$ cat config.mk
export PLATFORM = ihp-sg13g2
export DESIGN_NAME = usb_tx_serializer
export DESIGN_NICKNAME = d
export VERILOG_FILES = /design/src/rtl/usb_tx_serializer.sv
export SDC_FILE = /design/constraint.sdc
export NUM_CORES = 1
export LEC_CHECK = 0
export BUFFER_PORTS_ARGS = -buffer_cell sg13g2_buf_2
export CAP_MARGIN = 15
export CORE_MARGIN = 25
export CORE_UTILIZATION = 40
export DETAILED_ROUTE_END_ITERATION = 8
export GPL_TIMING_DRIVEN = 0
export SLEW_MARGIN = 5
export SYNTH_ARGS = -nofsm -noshare
export SYNTH_HDL_FRONTEND = slang
export SYNTH_SLANG_ARGS = --single-unit
$ cat constraint.sdc
create_clock -name clk -period 3.1 [get_ports clk]
set_input_delay 0.155 -clock clk [delete_from_list [all_inputs] [get_ports clk]]
set_output_delay 0.155 -clock clk [all_outputs]
set_load 0.05 [all_outputs]
$ cat src/rtl/usb_tx_serializer.sv
// Byte-to-line USB transmitter: LSB-first shift, bit stuffing after six ones, NRZI, SE0-SE0-J EOP.
// First bit on the line one cycle after the load edge; loads and EOP requests are accepted only when not busy.
module usb_tx_serializer #(
    parameter int CLKS_PER_BIT = 4
) (
    input  logic       clk,
    input  logic       RST,
    input  logic       piso_loading,
    input  logic [7:0] piso_data,
    input  logic       eop_req,
    output logic       piso_busy,
    output logic       piso_done,
    output logic       stuffer_done,
    output logic       eop_done,
    output logic       tx_dp,
    output logic       tx_dm,
    output logic       tx_oe
);

    localparam int CNT_W = $clog2(CLKS_PER_BIT);
    localparam logic [CNT_W-1:0] CNT_LAST = CNT_W'(CLKS_PER_BIT - 1);
    localparam logic LVL_J = 1'b1;

    typedef enum logic [2:0] {
        IDLE,
        DATA,
        STUFF,
        READY,
        EOP_SE0,
        EOP_J
    } state_t;

    state_t           state, state_n;
    logic [CNT_W-1:0] bit_cnt, bit_cnt_n;
    logic [3:0]       bit_idx, bit_idx_n;
    logic [2:0]       ones_cnt, ones_cnt_n;
    logic             lvl, lvl_n;
    logic [7:0]       shreg, shreg_n;

    logic             busy_n;
    logic             piso_done_n;
    logic             stuffer_done_n;
    logic             eop_done_n;
    logic             tx_dp_n;
    logic             tx_dm_n;
    logic             tx_oe_n;

    logic             load_ok;
    logic             bit_end;
    logic             cur_bit;
    logic [2:0]       nxt_idx;
    logic [2:0]       ones_upd;

    // piso_done blocks a reload for one cycle so tx_fsm sees the pulse before re-arming
    assign load_ok  = piso_loading && !piso_busy && !piso_done;
    assign bit_end  = (bit_cnt == CNT_LAST);
    assign cur_bit  = shreg[bit_idx[2:0]];
    assign nxt_idx  = bit_idx[2:0] + 3'd1;
    assign ones_upd = cur_bit ? (ones_cnt + 3'd1) : 3'd0;

    always_comb begin
        state_n        = state;
        bit_cnt_n      = bit_cnt;
        bit_idx_n      = bit_idx;
        ones_cnt_n     = ones_cnt;
        lvl_n          = lvl;
        shreg_n        = shreg;
        piso_done_n    = 1'b0;
        stuffer_done_n = 1'b0;
        eop_done_n     = 1'b0;

        case (state)
            IDLE: begin
                ones_cnt_n = 3'd0;
                lvl_n      = LVL_J;
                if (load_ok) begin
                    state_n   = DATA;
                    shreg_n   = piso_data;
                    bit_idx_n = 4'd0;
                    bit_cnt_n = '0;
                    lvl_n     = piso_data[0] ? LVL_J : ~LVL_J;
                end
            end

            DATA: begin
                bit_cnt_n = bit_end ? '0 : bit_cnt + CNT_W'(1);
                if (bit_end) begin
                    ones_cnt_n = ones_upd;
                    if (ones_upd == 3'd6) begin
                        state_n   = STUFF;
                        bit_idx_n = bit_idx + 4'd1;
                        lvl_n     = ~lvl;
                    end else if (bit_idx[2:0] == 3'd7) begin
                        state_n     = READY;
                        piso_done_n = 1'b1;
                    end else begin
                        bit_idx_n = bit_idx + 4'd1;
                        lvl_n     = shreg[nxt_idx] ? lvl : ~lvl;
                    end
                end
            end

            STUFF: begin
                bit_cnt_n = bit_end ? '0 : bit_cnt + CNT_W'(1);
                if (bit_end) begin
                    ones_cnt_n     = 3'd0;
                    stuffer_done_n = 1'b1;
                    // bit_idx == 8 means the stuff bit followed the last data bit
                    if (bit_idx == 4'd8) begin
                        state_n     = READY;
                        piso_done_n = 1'b1;
                    end else begin
                        state_n = DATA;
                        lvl_n   = cur_bit ? lvl : ~lvl;
                    end
                end
            end

            READY: begin
                if (load_ok) begin
                    state_n   = DATA;
                    shreg_n   = piso_data;
                    bit_idx_n = 4'd0;
                    bit_cnt_n = '0;
                    lvl_n     = piso_data[0] ? lvl : ~lvl;
                end else if (eop_req) begin
                    state_n   = EOP_SE0;
                    bit_idx_n = 4'd0;
                    bit_cnt_n = '0;
                end
            end

            EOP_SE0: begin
                bit_cnt_n = bit_end ? '0 : bit_cnt + CNT_W'(1);
                if (bit_end) begin
                    if (bit_idx == 4'd1) begin
                        state_n   = EOP_J;
                        bit_idx_n = 4'd0;
                    end else begin
                        bit_idx_n = bit_idx + 4'd1;
                    end
                end
            end

            EOP_J: begin
                bit_cnt_n = bit_end ? '0 : bit_cnt + CNT_W'(1);
                if (bit_end) begin
                    state_n    = IDLE;
                    lvl_n      = LVL_J;
                    ones_cnt_n = 3'd0;
                    eop_done_n = 1'b1;
                end
            end

            default: begin
                state_n = IDLE;
                lvl_n   = LVL_J;
            end
        endcase

        // Line outputs follow the next state so every output is a plain register
        tx_oe_n = 1'b1;
        case (state_n)
            IDLE: begin
                tx_dp_n = 1'b1;
                tx_dm_n = 1'b0;
                tx_oe_n = 1'b0;
            end
            EOP_SE0: begin
                tx_dp_n = 1'b0;
                tx_dm_n = 1'b0;
            end
            EOP_J: begin
                tx_dp_n = 1'b1;
                tx_dm_n = 1'b0;
            end
            default: begin
                tx_dp_n = lvl_n;
                tx_dm_n = ~lvl_n;
            end
        endcase

        busy_n = (state_n == DATA) || (state_n == STUFF) ||
                 (state_n == EOP_SE0) || (state_n == EOP_J);
    end

    always_ff @(posedge clk or posedge RST) begin
        if (RST) begin
            state        <= IDLE;
            bit_cnt      <= '0;
            bit_idx      <= 4'd0;
            ones_cnt     <= 3'd0;
            lvl          <= LVL_J;
            shreg        <= 8'd0;
            piso_busy    <= 1'b0;
            piso_done    <= 1'b0;
            stuffer_done <= 1'b0;
            eop_done     <= 1'b0;
            tx_dp        <= 1'b1;
            tx_dm        <= 1'b0;
            tx_oe        <= 1'b0;
        end else begin
            state        <= state_n;
            bit_cnt      <= bit_cnt_n;
            bit_idx      <= bit_idx_n;
            ones_cnt     <= ones_cnt_n;
            lvl          <= lvl_n;
            shreg        <= shreg_n;
            piso_busy    <= busy_n;
            piso_done    <= piso_done_n;
            stuffer_done <= stuffer_done_n;
            eop_done     <= eop_done_n;
            tx_dp        <= tx_dp_n;
            tx_dm        <= tx_dm_n;
            tx_oe        <= tx_oe_n;
        end
    end

endmodule
**After elaboration in Yosys (flattened, before gate mapping)**

Index checks and enable logic that the tools add are counted.

- Reduce and logical (&&, ||, !) cells: 21
- $add $sub $neg: 4
- Muxes and demuxes: 59
- Eq/ne operators: 20
- $lt $le $gt $ge: 2
- Bitwise operators: 2

Operators by type and width:

| cell | number |
|---|---|
| $mux 3 | 13 |
| $mux 4 | 8 |
| $mux 1 | 24 |
| $eq 3x3->1 const B | 6 |
| $pmux 3 s6 | 1 |
| $pmux 4 s4 | 1 |
| $mux 2 | 5 |
| $eq 3x2->1 const B | 3 |
| $pmux 3 s3 | 1 |
| $lt 3x4->1 const B | 2 |
| $add 3x1->3 const B | 2 |
| $bmux 1 s3 | 2 |
| $eq 3x1->1 const B | 2 |
| $logic_not 3->1 | 2 |
| $ne 2x2->1 const B | 3 |
| $ne 3x3->1 const B | 2 |
| $pmux 1 s6 | 1 |
| $pmux 2 s3 | 1 |
| $reduce_and 3->1 | 2 |
| $reduce_and 6->1 | 1 |
| $reduce_bool 3->1 | 2 |
| $reduce_or 2->1 | 3 |
| $add 4x1->4 const B | 1 |
| $eq 4x1->1 const B | 1 |
| 13 further kinds | 19 |

- Logic and storage cells: 121
- Input port bits: 12
- Output and inout bits: 7
- Flip-flop bits (word level): 28

**Logic depth before layout (Yosys ltp)**

Gate-level depths: netlist of run 1.

- Depth after elaboration: 11
- Gate-level depth with buffers: 7
- Mapped depth without buffers: 6

**Worst setup path after synthesis of run 1**

No wires, ideal clock.

- Kind: reg-to-reg
- Start point: reg bit_idx[1]
- End point: reg piso_busy
- Stages on the path, launching flop included: 8
- Path slack: 1759 ps
- Data required time: 2978 ps
- Setup time: 122 ps
- Path buffers: 1
- Arrival time: 1219 ps
- Period minus slack after synthesis: 1341 ps
- Cell sequence: dfrbpq_1 > buf_16 > mux2_1 > mux4_1 > nand3_1 > a221oi_1 > xor2_1 > nand2b_2

- Cells in the longest elaborated chain, start to end: 11
- Elaborated cells between the ends (all ways): 22
- Those cells by class: eq/ne: 8; mux: 11; reduce/logical: 3

RTL lines:

| item | line | RTL |
|---|---|---|
| start, declared | 35 | `logic [3:0] bit_idx, bit_idx_n;` |
| start signal, assigned | 205 | `bit_idx <= bit_idx_n;` |
| $bmux 1 s3 | 57 | `assign cur_bit = shreg[bit_idx[2:0]];` |
| $mux 1 (implied by the code) | 57 |  |
| $mux 3 | 59 | `assign ones_upd = cur_bit ? (ones_cnt + 3'd1) : 3'd0;` |
| $eq 3x3->1 | 89 | `if (ones_upd == 3'd6) begin` |
| $mux 3 | 89 |  |
| $mux 3 | 87 | `if (bit_end) begin` |
| $pmux 3 s6 * | 72 | `case (state)` |
| $eq 3x1->1 / $eq 3x2->1 (equally long branches) | 183 | `busy_n = (state_n == DATA) \|\| (state_n == STUFF) \|\|` |
| $logic_or 1x1->1 (2 in series) | 183 |  |
| $logic_or 1x1->1 * | 184 | `(state_n == EOP_SE0) \|\| (state_n == EOP_J);` |
| via busy_n | 40 | `logic busy_n;` |
| end signal, assigned | 209 | `piso_busy <= busy_n;` |
| end, declared | 11 | `output logic piso_busy,` |

Mark *: on every way through the listed nets, which the timed path passes. The rest lies on a longest branch. The select of a mux whose other input is x is not followed.
A chain may end at the register's enable or synchronous reset.

**Worst setup path after layout of run 1**

Same ends and word-level chain as after synthesis.

==> flow_metrics.tcl, run 1 <==
set metrics [dict create \
    synth_most_common_cell "dfrbpq_1" \
    max_stage_delay_ns 0.28 \
    routed_wl_um 6003 \
    worst_r2r_path_depth 8 \
    finalSetupViolCount 0 \
    drv_cap 0 \
    routedWlPerCell_um 24.91 \
    synth_cells 203 \
    die-area_um2 19450 \
    p_per_area_nw_per_um2 430.4 \
    io_buffers 18 \
    synth.cell_area_um2 3201 \
    status "finished, final reports clean" \
    arrival_ns 1.80 \
    hold_buffers 0 \
    holdCritPathClass "input port to flip-flop" \
    h-tree-depth 2 \
    grtUsageTotal 0.04344 \
    seq_area_frac_synth 0.4286 \
    cts_buffer_depth 2 \
    worst-path-max-fanout 8 \
    max_freq_mhz 583.1 \
    fin_setup_tns_ns 0 \
    die_h_um 139.5 \
    clock_skew_ns 0.007903 \
    num_io_pins 19 \
    drv_fanout 0 \
    dpl.hpwl_um 4836 \
    crit_start "bit_idx[1]$_DFFE_PP0P_" \
    nWellTaps 0 \
    max_slew.worst_pin.slew_ns 0.3064 \
    placement_rows 23 \
    rsz0062_at_grt "no" \
    power.total_mw 1.526 \
    fin_crit_ns 1.715 \
    antenna_cells 0 \
    start_kind "flip-flop" \
    ys_ff_latch 28 \
    cts_setup_buffers 0 \
    seqPwrFrac 0.478 \
    synth_top_area_cell "dfrbpq_1" \
    finalNetCount 255 \
    cp_num_buf_inv 2 \
    cts_root_buf "buf_4" \
    synth_cell_types 31 \
    worstPathRequired_ns 3.19 \
    cp.depth 8 \
    worstPathCellList "buf_16 -> buf_1 -> mux2_1 -> mux4_1 -> nand3_1 -> a221oi_1 -> xor2_1 -> nand2b_2" \
    avgSynthCellArea_um2 15.77 \
    cts_tree "built" \
    critPathSlowestCell "dfrbpq_1" \
    drive_gt1_frac 0.1494 \
    cts.repair.resized 0 \
    drtPass1Iterations 4 \
    holdPathStages 3 \
    cts_made_buffers 5 \
    route.detailed.drc 0 \
    slew_viol_final 0 \
    area_delta_synth_final_pct 10.77 \
    first_global_vias 1612 \
    fp.dieW_um 139.5 \
    synth_area_leaders "dfrbpq_1, mux2_1, o21ai_1" \
    min_from "piso_data[2]" \
    slew_headroom 0.8778 \
    p_switching_mw 0.4887 \
    crit_type "flip-flop to flip-flop" \
    vias 1595 \
    cts.reportedPaths.clkPinSlew_ns 0.05 \
    hold_viol_final 0 \
    coreArea_um2 7720 \
    critPathTopFamily "multiplexers" \
    cp-end-kind "flip-flop" \
    peakVddDrop_mv 3.232 \
    syn_nets 215 \
    ant_nets 0 \
    cts_num_sinks 28 \
    yosysTopAreaCellShare 0.4286 \
    clk_latency_ns 0.20 \
    drtIter0Drc 90 \
    synth_warnings 1 \
    avgViaCountPerCell 6.618 \
    initial_core_util 0.4146 \
    synth_common_cells "dfrbpq_1, o21ai_1, nand2_1" \
    grt_pass1_wl_um 9763 \
    p_comb_frac 0.434 \
    antenna_found_initial 0 \
    clkPwrFrac 0.088 \
    synthFlopType "dfrbpq_1" \
    p_int_mw 1.037 \
    grt_max_degree 9 \
    r2r-start "bit_idx[1]$_DFFE_PP0P_" \
    grt.overflow.total 0 \
    layout_worst_path_cycle_share 0.5532 \
    gp_congestion 0.4712 \
    finalCoreUtilization 0.4592 \
    p_leak_nw 277.6 \
    switching_share 0.3202 \
]
## kinds of logic (layout without fill, tap and decap cells)
family / after synthesis / after routing / synth area share
and+or+nand+nor: 86 / 86 / 0.2364
xor gates and xnor gates: 2 / 2 / 0.009071
buffers and inverters: 20 / 58 / 0.06690
DFF: 28 / 28 / 0.4286
muxes: 14 / 14 / 0.08731
AOI/OAI and AO/OA: 53 / 53 / 0.1717
## area by class of cell
| class | count | area (um^2) |
|---|---|---|
| clock buffers | 5 | 72.58 |
| repair buffers | 33 | 272.2 |
| plain buffers | 8 | 148.8 |
| flip-flops and latches | 28 | 1372 |
| fillers | 478 | 4175 |
| inverters | 12 | 65.32 |
| multi-input cells | 155 | 1615 |
## cells in the final DEF, fill, tap and decap left out
master,n
nand4_1,2
buf_1,16
a21o_1,8
nor3_1,6
inv_1,12
nor4_1,2
nor2b_2,1
and2_1,7
nand3b_1,2
dfrbpq_1,28
nand3_1,13
nand2_1,17
or3_1,1
a21oi_1,16
nor2_1,15
or2_1,3
buf_8,1
xor2_1,1
nand2b_2,1
a22oi_1,4
nor2b_1,10
buf_4,10
nand2b_1,5
nor3_2,1
mux4_1,1
buf_2,18
mux2_2,3
mux2_1,10
xnor2_1,1
o21ai_1,19
buf_16,1
a221oi_1,6
## power groups by stage
stage	clock network (mW)	logic (mW)	registers (mW)
after floorplan	0	0.485	0.754
after detailed placement	0	0.656	0.738
after CTS	0.139	0.660	0.731
after global routing	0.149	0.732	0.743
after global placement	0	0.636	0.737
final	0.134	0.662	0.730
## flip-flops by register name, summed over array words and instances (netlist names)
register,flops
shreg,8
bit_idx,4
ones_cnt,3
state,3
bit_cnt,2
eop_done,1
lvl,1
piso_busy,1
piso_done,1
stuffer_done,1
tx_dm,1
tx_dp,1
tx_oe,1
## path summary, 6_finish.rpt
path | end | slack, ns
setup / recovery | piso_busy$_DFF_PP0_ | 1.39
hold / removal | shreg[2]$_DFFE_PP0P_ | 0.13
setup reg to reg | piso_busy$_DFF_PP0_ | 1.39
hold reg to reg | ones_cnt[2]$_DFFE_PP0P_ | 0.32
max in group asynchronous | shreg[0]$_DFFE_PP0P_ | 2.32
min in group asynchronous | ones_cnt[0]$_DFFE_PP0P_ | 0.40
## through the flow
stage / worst slack (ns) / cell area (um^2) / hold slack (ns) / cells
3_5_place_dp: 1.404 / 3473 / 0.3098 / 236
4_1_cts: 1.391 / 3545 / 0.1280 / 241
3_3_place_gp: 1.575 / 3364 / 0.3017 / 221
6_report: 1.385 / 3545 / 0.1350 / 241
2_1_floorplan: 1.759 / 3201 / 0.2506 / 203
5_1_grt: 1.260 / 3545 / 0.1288 / 241
## routing by layer
layer,part of all wire,routed length [um],track usage,up-vias
Metal1,-,-,-,818
Metal2,0.49,2934,0.1039,713
Metal3,0.46,2752,0.07311,57
Metal4,0.045,273,0,7
Metal5,0.0072,43,0,-
## worst register-to-register path, stage delays in order (launching register included)
cell and delay [ns]:
dfrbpq_1 0.28, buf_16 0.12, buf_1 0.15, mux2_1 0.14, mux4_1 0.26, nand3_1 0.18, a221oi_1 0.26, xor2_1 0.18
nand2b_2 0.05
Note: power is estimated with default switching activity, not from simulation.
==> run 2, diff against run 1 <==
- ABC_AREA: unset -> 1
- clock period: 3.1 -> 1.4 ns (I/O delays scaled with it)
==> flow_metrics.tcl, run 2 <==
set metrics [dict create \
    status "finished, final reports clean" \
    p_per_area_nw_per_um2 982.2 \
    cts_tree "built" \
    regMostFlops "shreg" \
    worst-path-max-fanout 8 \
    max_slew.worst_pin.slew_ns 0.2866 \
    ant_nets 0 \
    num_io_pins 19 \
    synth_cell_types 24 \
    antenna_cells 0 \
    metal4WireLength_um 128 \
    vias 1334 \
    synth_cells 198 \
    power.total_mw 3.149 \
    cts_made_buffers 5 \
    first_global_vias 1398 \
    reg_top3 "shreg x8, bit_idx x4" \
    cts.reportedPaths.clkPinSlew_ns 0.05 \
    coreArea_um2 6668 \
    nWellTaps 0 \
    wl_metal2_um 2408 \
    io_buffers 18 \
    layout.cells.non_filler 234 \
    synth_area_leaders "dfrbpq_1, nand2_1, nand3_1" \
    grtUsageTotal 0.03954 \
    largest_reg_flops 8 \
    arrival_ns 1.37 \
    routed_wl_um 4843 \
    drtPass1Iterations 4 \
    syn_nets 210 \
    ys_ff_latch 28 \
    avgSynthCellArea_um2 14.43 \
    drv_cap 0 \
    fin_crit_ns 1.296 \
    final_cell_mix "inv_1, nand2_1, dfrbpq_1" \
    drv_fanout 0 \
    cts_buffer_depth 2 \
    slew_viol_final 0 \
    hold_buffers 0 \
    placement_rows 21 \
    whs_ns 0.05721 \
    clock_skew_ns 0.005829 \
    fp.dieW_um 134.5 \
    drtIter0Drc 68 \
    cts_num_sinks 28 \
    holdCritPathClass "input port to flip-flop" \
    synth.cell_area_um2 2858 \
    drive_gt1_frac 0.1966 \
    dp.cells 223 \
    avgViaCountPerCell 5.701 \
    synthFlopType "dfrbpq_1" \
    antenna_found_initial 0 \
    yosysTopAreaCellShare 0.4800 \
    die-area_um2 18100 \
    die_h_um 134.5 \
    h-tree-depth 2 \
    area_delta_synth_final_pct 12.19 \
    slew_headroom 0.8857 \
    cts_root_buf "buf_4" \
    p_leak_nw 224.9 \
    grt_max_degree 9 \
    layout_worst_path_cycle_share 0.9256 \
    grt.overflow.total 0 \
    route.detailed.drc 0 \
    final-seq-area_um2 1375 \
    seq_area_frac_synth 0.4800 \
    synth_most_common_cell "nand2_1" \
    peakVddDrop_mv 8.153 \
    synth_top_area_cell "dfrbpq_1" \
    finalNetCount 248 \
    cp-end-kind "flip-flop" \
    initial_core_util 0.4286 \
    max_freq_mhz 771.7 \
    layout_commonest_cell "inv_1" \
    finalCoreUtilization 0.4808 \
    routedWlPerCell_um 20.70 \
    grt_pass1_wl_um 8078 \
    dr_wl_metal3_um 2305 \
    hold_viol_final 0 \
    dpl.hpwl_um 3799 \
    dp_slack_ns -0.2258 \
    synth_common_cells "nand2_1, inv_1, dfrbpq_1" \
    gp_congestion 0.4934 \
    synth_warnings 1 \
    start_kind "flip-flop" \
    worstPathRequired_ns 1.47 \
    multiInputGateArea_um2 1290 \
    n_fill_cell 426 \
    rsz0062_at_grt "yes" \
    clk_latency_ns 0.20 \
    finalSetupViolCount 0 \
    crit_type "flip-flop to flip-flop" \
    fin_ws_ns 0.1042 \
]
[run 2: cell count changes after synthesis, moves of 6 or more]
cell	delta
and2_1	-6
a221oi_1	-6
o21ai_1	-13
a21o_1	-7
inv_1	+19
nor2_1	+9
nand2_1	+17
nor2_2	+6
nor2b_1	-9
nand3_1	+8
[run 2: cells by family (layout without fill, tap and decap cells)]
group	count (synthesis)	count (layout)	share of synthesized area
AOI/OAI and AO/OA	23	23	0.07678
xor gates and xnor gates	4	4	0.02032
buffers and inverters	34	70	0.08000
DFF	28	28	0.4800
muxes	8	8	0.05080
and+or+nand+nor	101	101	0.2921
[run 2: stage by stage]
step | TNS (ns) | area [um^2]
final | 0 | 3206
after global routing | -0.03605 | 3206
after CTS | 0 | 3208
after detailed placement | -1.444 | 3072
after global placement | -0.05893 | 3021
after floorplan | 0 | 2858
[run 2: final timing paths]
kind	end	cells past startpoint	slack, ns	from
setup / recovery	piso_busy$_DFF_PP0_	13	0.10	bit_idx[1]$_DFFE_PP0P_
hold / removal	shreg[3]$_DFFE_PP0P_	2	0.06	piso_data[3]
setup reg to reg	piso_busy$_DFF_PP0_	13	0.10	bit_idx[1]$_DFFE_PP0P_
hold reg to reg	bit_cnt[1]$_DFFE_PP0P_	2	0.30	bit_cnt[1]$_DFFE_PP0P_
max in group asynchronous	piso_done$_DFF_PP0_	4	0.78	RST
min in group asynchronous	bit_idx[1]$_DFFE_PP0P_	3	0.34	RST
[run 2: worst max-delay path, cell delays in order, from the launching register on]
cell and delay [ns]:
dfrbpq_2 0.21, buf_8 0.08, inv_2 0.03, nor2_2 0.07, nand2_2 0.06, nand2_2 0.04
nor2_2 0.03, nor2_2 0.09, nand4_1 0.11, buf_2 0.12, nand2_2 0.03, nand3_1 0.12
xnor2_1 0.13, nand2_1 0.04
[run 2: area by class of cell]
cell class,instances,share of cell area
Timing Repair Buffer,32,0.08885
Sequential cell,28,0.4290
Inverter,33,0.05716
Multi-Input combinational cell,136,0.4024
Clock buffer,5,0.02264
[run 2: report_power, final]
part	switching (mW)	total, mW	internal [mW]
clock	0.161	0.293	0.132
combinational	0.714	1.18	0.467
sequential	0.156	1.67	1.52
[run 2: what timing repair did]
action / CTS / global route
hold endpoints to repair: 0 / 0
setup buffers: 6 / 1
endpoints found under the setup margin: 10 / 11
resized for setup: 5 / 8
pin swaps: 4 / 3
[run 2: routing by layer]
layer / up-vias / track usage / part of all wire
Metal3: 26 / 0.06890 / 0.48
Metal2: 574 / 0.09159 / 0.50
Metal5: - / 0 / 0
Metal4: 0 / 0 / 0.026
Metal1: 734 / - / -
==> run 3, diff against run 2 <==
- GPL_TIMING_DRIVEN: 0 -> 1
==> flow_metrics.tcl, run 3 (synthesized netlist as in run 2, its figures left out) <==
set metrics [dict create \
    holdPathStages 2 \
    largest_reg_flops 8 \
    antenna_cells 0 \
    cp_num_buf_inv 2 \
    cts_made_buffers 5 \
    io_buffers 18 \
    grt_max_degree 9 \
    layout_worst_path_cycle_share 0.9456 \
    die-area_um2 18100 \
    final-seq-area_um2 1377 \
    clk_latency_ns 0.20 \
    max_stage_delay_ns 0.22 \
    cts_tree "built" \
    cts_buffer_depth 2 \
    power.total_mw 3.181 \
    ant_nets 0 \
    cts_num_sinks 28 \
    grtUsageTotal 0.03915 \
    p_per_area_nw_per_um2 978.8 \
    area_delta_synth_final_pct 13.71 \
    routedWlPerCell_um 21.17 \
    fin_ws_ns 0.07621 \
    drtIter0Drc 116 \
    max_freq_mhz 755.4 \
    drive_gt1_frac 0.2042 \
    finalNetCount 254 \
    first_global_vias 1336 \
    grt_pass1_wl_um 7934 \
    fp.dieW_um 134.5 \
    status "finished, final reports clean" \
    regMostFlops "shreg" \
    coreArea_um2 6668 \
    dp.cells 227 \
    fin_area_um2 3250 \
    n_fill_cell 408 \
    hold_viol_final 0 \
    worst_r2r_path_depth 12 \
    fin_crit_ns 1.324 \
    critPathSlowestCell "dfrbpq_2" \
    cts.reportedPaths.clkPinSlew_ns 0.05 \
    reg_top3 "shreg x8, bit_idx x4" \
    max_slew.worst_pin.slew_ns 0.2243 \
    drv_fanout 0 \
    finalSetupViolCount 0 \
    critPathTopFamily "simple AND/OR/NAND/NOR gates" \
    dp_slack_ns 0.006794 \
    placement_rows 21 \
    rsz0062_at_grt "yes" \
    layout.cells.non_filler 240 \
    finalCoreUtilization 0.4873 \
    grt.overflow.total 0 \
    initial_core_util 0.4286 \
    p_leak_nw 225.5 \
    avgViaCountPerCell 5.825 \
    die_h_um 134.5 \
    whs_ns 0.05811 \
    clock_skew_ns 0.007369 \
    arrival_ns 1.40 \
    start_kind "flip-flop" \
    layout_commonest_cell "nand2_1" \
    h-tree-depth 2 \
    route.detailed.drc 0 \
    vias 1398 \
    peakVddDrop_mv 5.353 \
    worstPathCellList "buf_2 -> nor2_2 -> and2_1 -> nor3_2 -> nor2_2 -> nand3_1 -> buf_1 -> nand2b_1 -> nand2_1 -> nand3_1 -> xnor2_1 -> nand2_1" \
    nWellTaps 0 \
    final_cell_mix "nand2_1, inv_1, dfrbpq_1" \
    holdCritPathClass "input port to flip-flop" \
    dpl.hpwl_um 3973 \
    worstPathRequired_ns 1.48 \
    slew_headroom 0.9105 \
    slew_viol_final 0 \
    num_io_pins 19 \
    multiInputGateArea_um2 1292 \
    antenna_found_initial 0 \
    hold_buffers 0 \
    crit_type "flip-flop to flip-flop" \
    drtPass1Iterations 4 \
    worst-path-max-fanout 6 \
    place_area_um2 3066 \
    drv_cap 0 \
    cp-end-kind "flip-flop" \
    routed_wl_um 5081 \
    gp_congestion 0.4850 \
    cp.depth 12 \
    fin_setup_tns_ns 0 \
    cts_root_buf "buf_4" \
]
[run 3: cell types whose count changed in the layout (fill, tap and decap cells not counted), sizes merged]
cell,delta
buf,+6
[run 3: what timing repair did]
item,CTS,global route
setup buffers,0,8
endpoints found under the setup margin,0,10
gates resized for setup,0,12
hold endpoints to repair,0,0
[run 3: metal layers]
layer   global-route usage  up-vias  share of wire  routed length (um)
Metal3             0.06375       36           0.44                2247
Metal1                   -      745              -                   -
Metal4                   0        0          0.037                 186
Metal5                   0        -              0                   0
Metal2             0.09646      617           0.52                2647
[run 3: cell type report]
type,count,area share
repair buffers,38,0.09939
flip-flops and latches,28,0.4238
clock buffers,5,0.02233
inverters,33,0.05695
multi-input cells,136,0.3975
[run 3: power breakdown]
group	total, mW	internal (mW)	switching, mW
Combinational	1.20	0.472	0.732
Clock	0.293	0.132	0.161
Sequential	1.68	1.52	0.161
Total	3.18	2.13	1.05
[run 3: path summary, 6_finish.rpt]
path                                              from  slack, ns                     end
worst max-delay path            bit_idx[0]$_DFFE_PP0P_       0.08     piso_busy$_DFF_PP0_
worst min-delay path                      piso_data[4]       0.06    shreg[4]$_DFFE_PP0P_
worst max register to register  bit_idx[0]$_DFFE_PP0P_       0.08     piso_busy$_DFF_PP0_
worst min register to register  bit_cnt[0]$_DFFE_PP0P_       0.30  bit_cnt[0]$_DFFE_PP0P_
max in group asynchronous                          RST       0.78     piso_done$_DFF_PP0_
min in group asynchronous                          RST       0.17    shreg[2]$_DFFE_PP0P_
[run 3: worst register-to-register path: stages (launching register included)]
cell	delay, ns
dfrbpq_2	0.22
buf_2	0.09
nor2_2	0.07
and2_1	0.10
nor3_2	0.04
nor2_2	0.10
nand3_1	0.12
buf_1	0.10
nand2b_1	0.04
nand2_1	0.08
nand3_1	0.08
xnor2_1	0.10
nand2_1	0.06
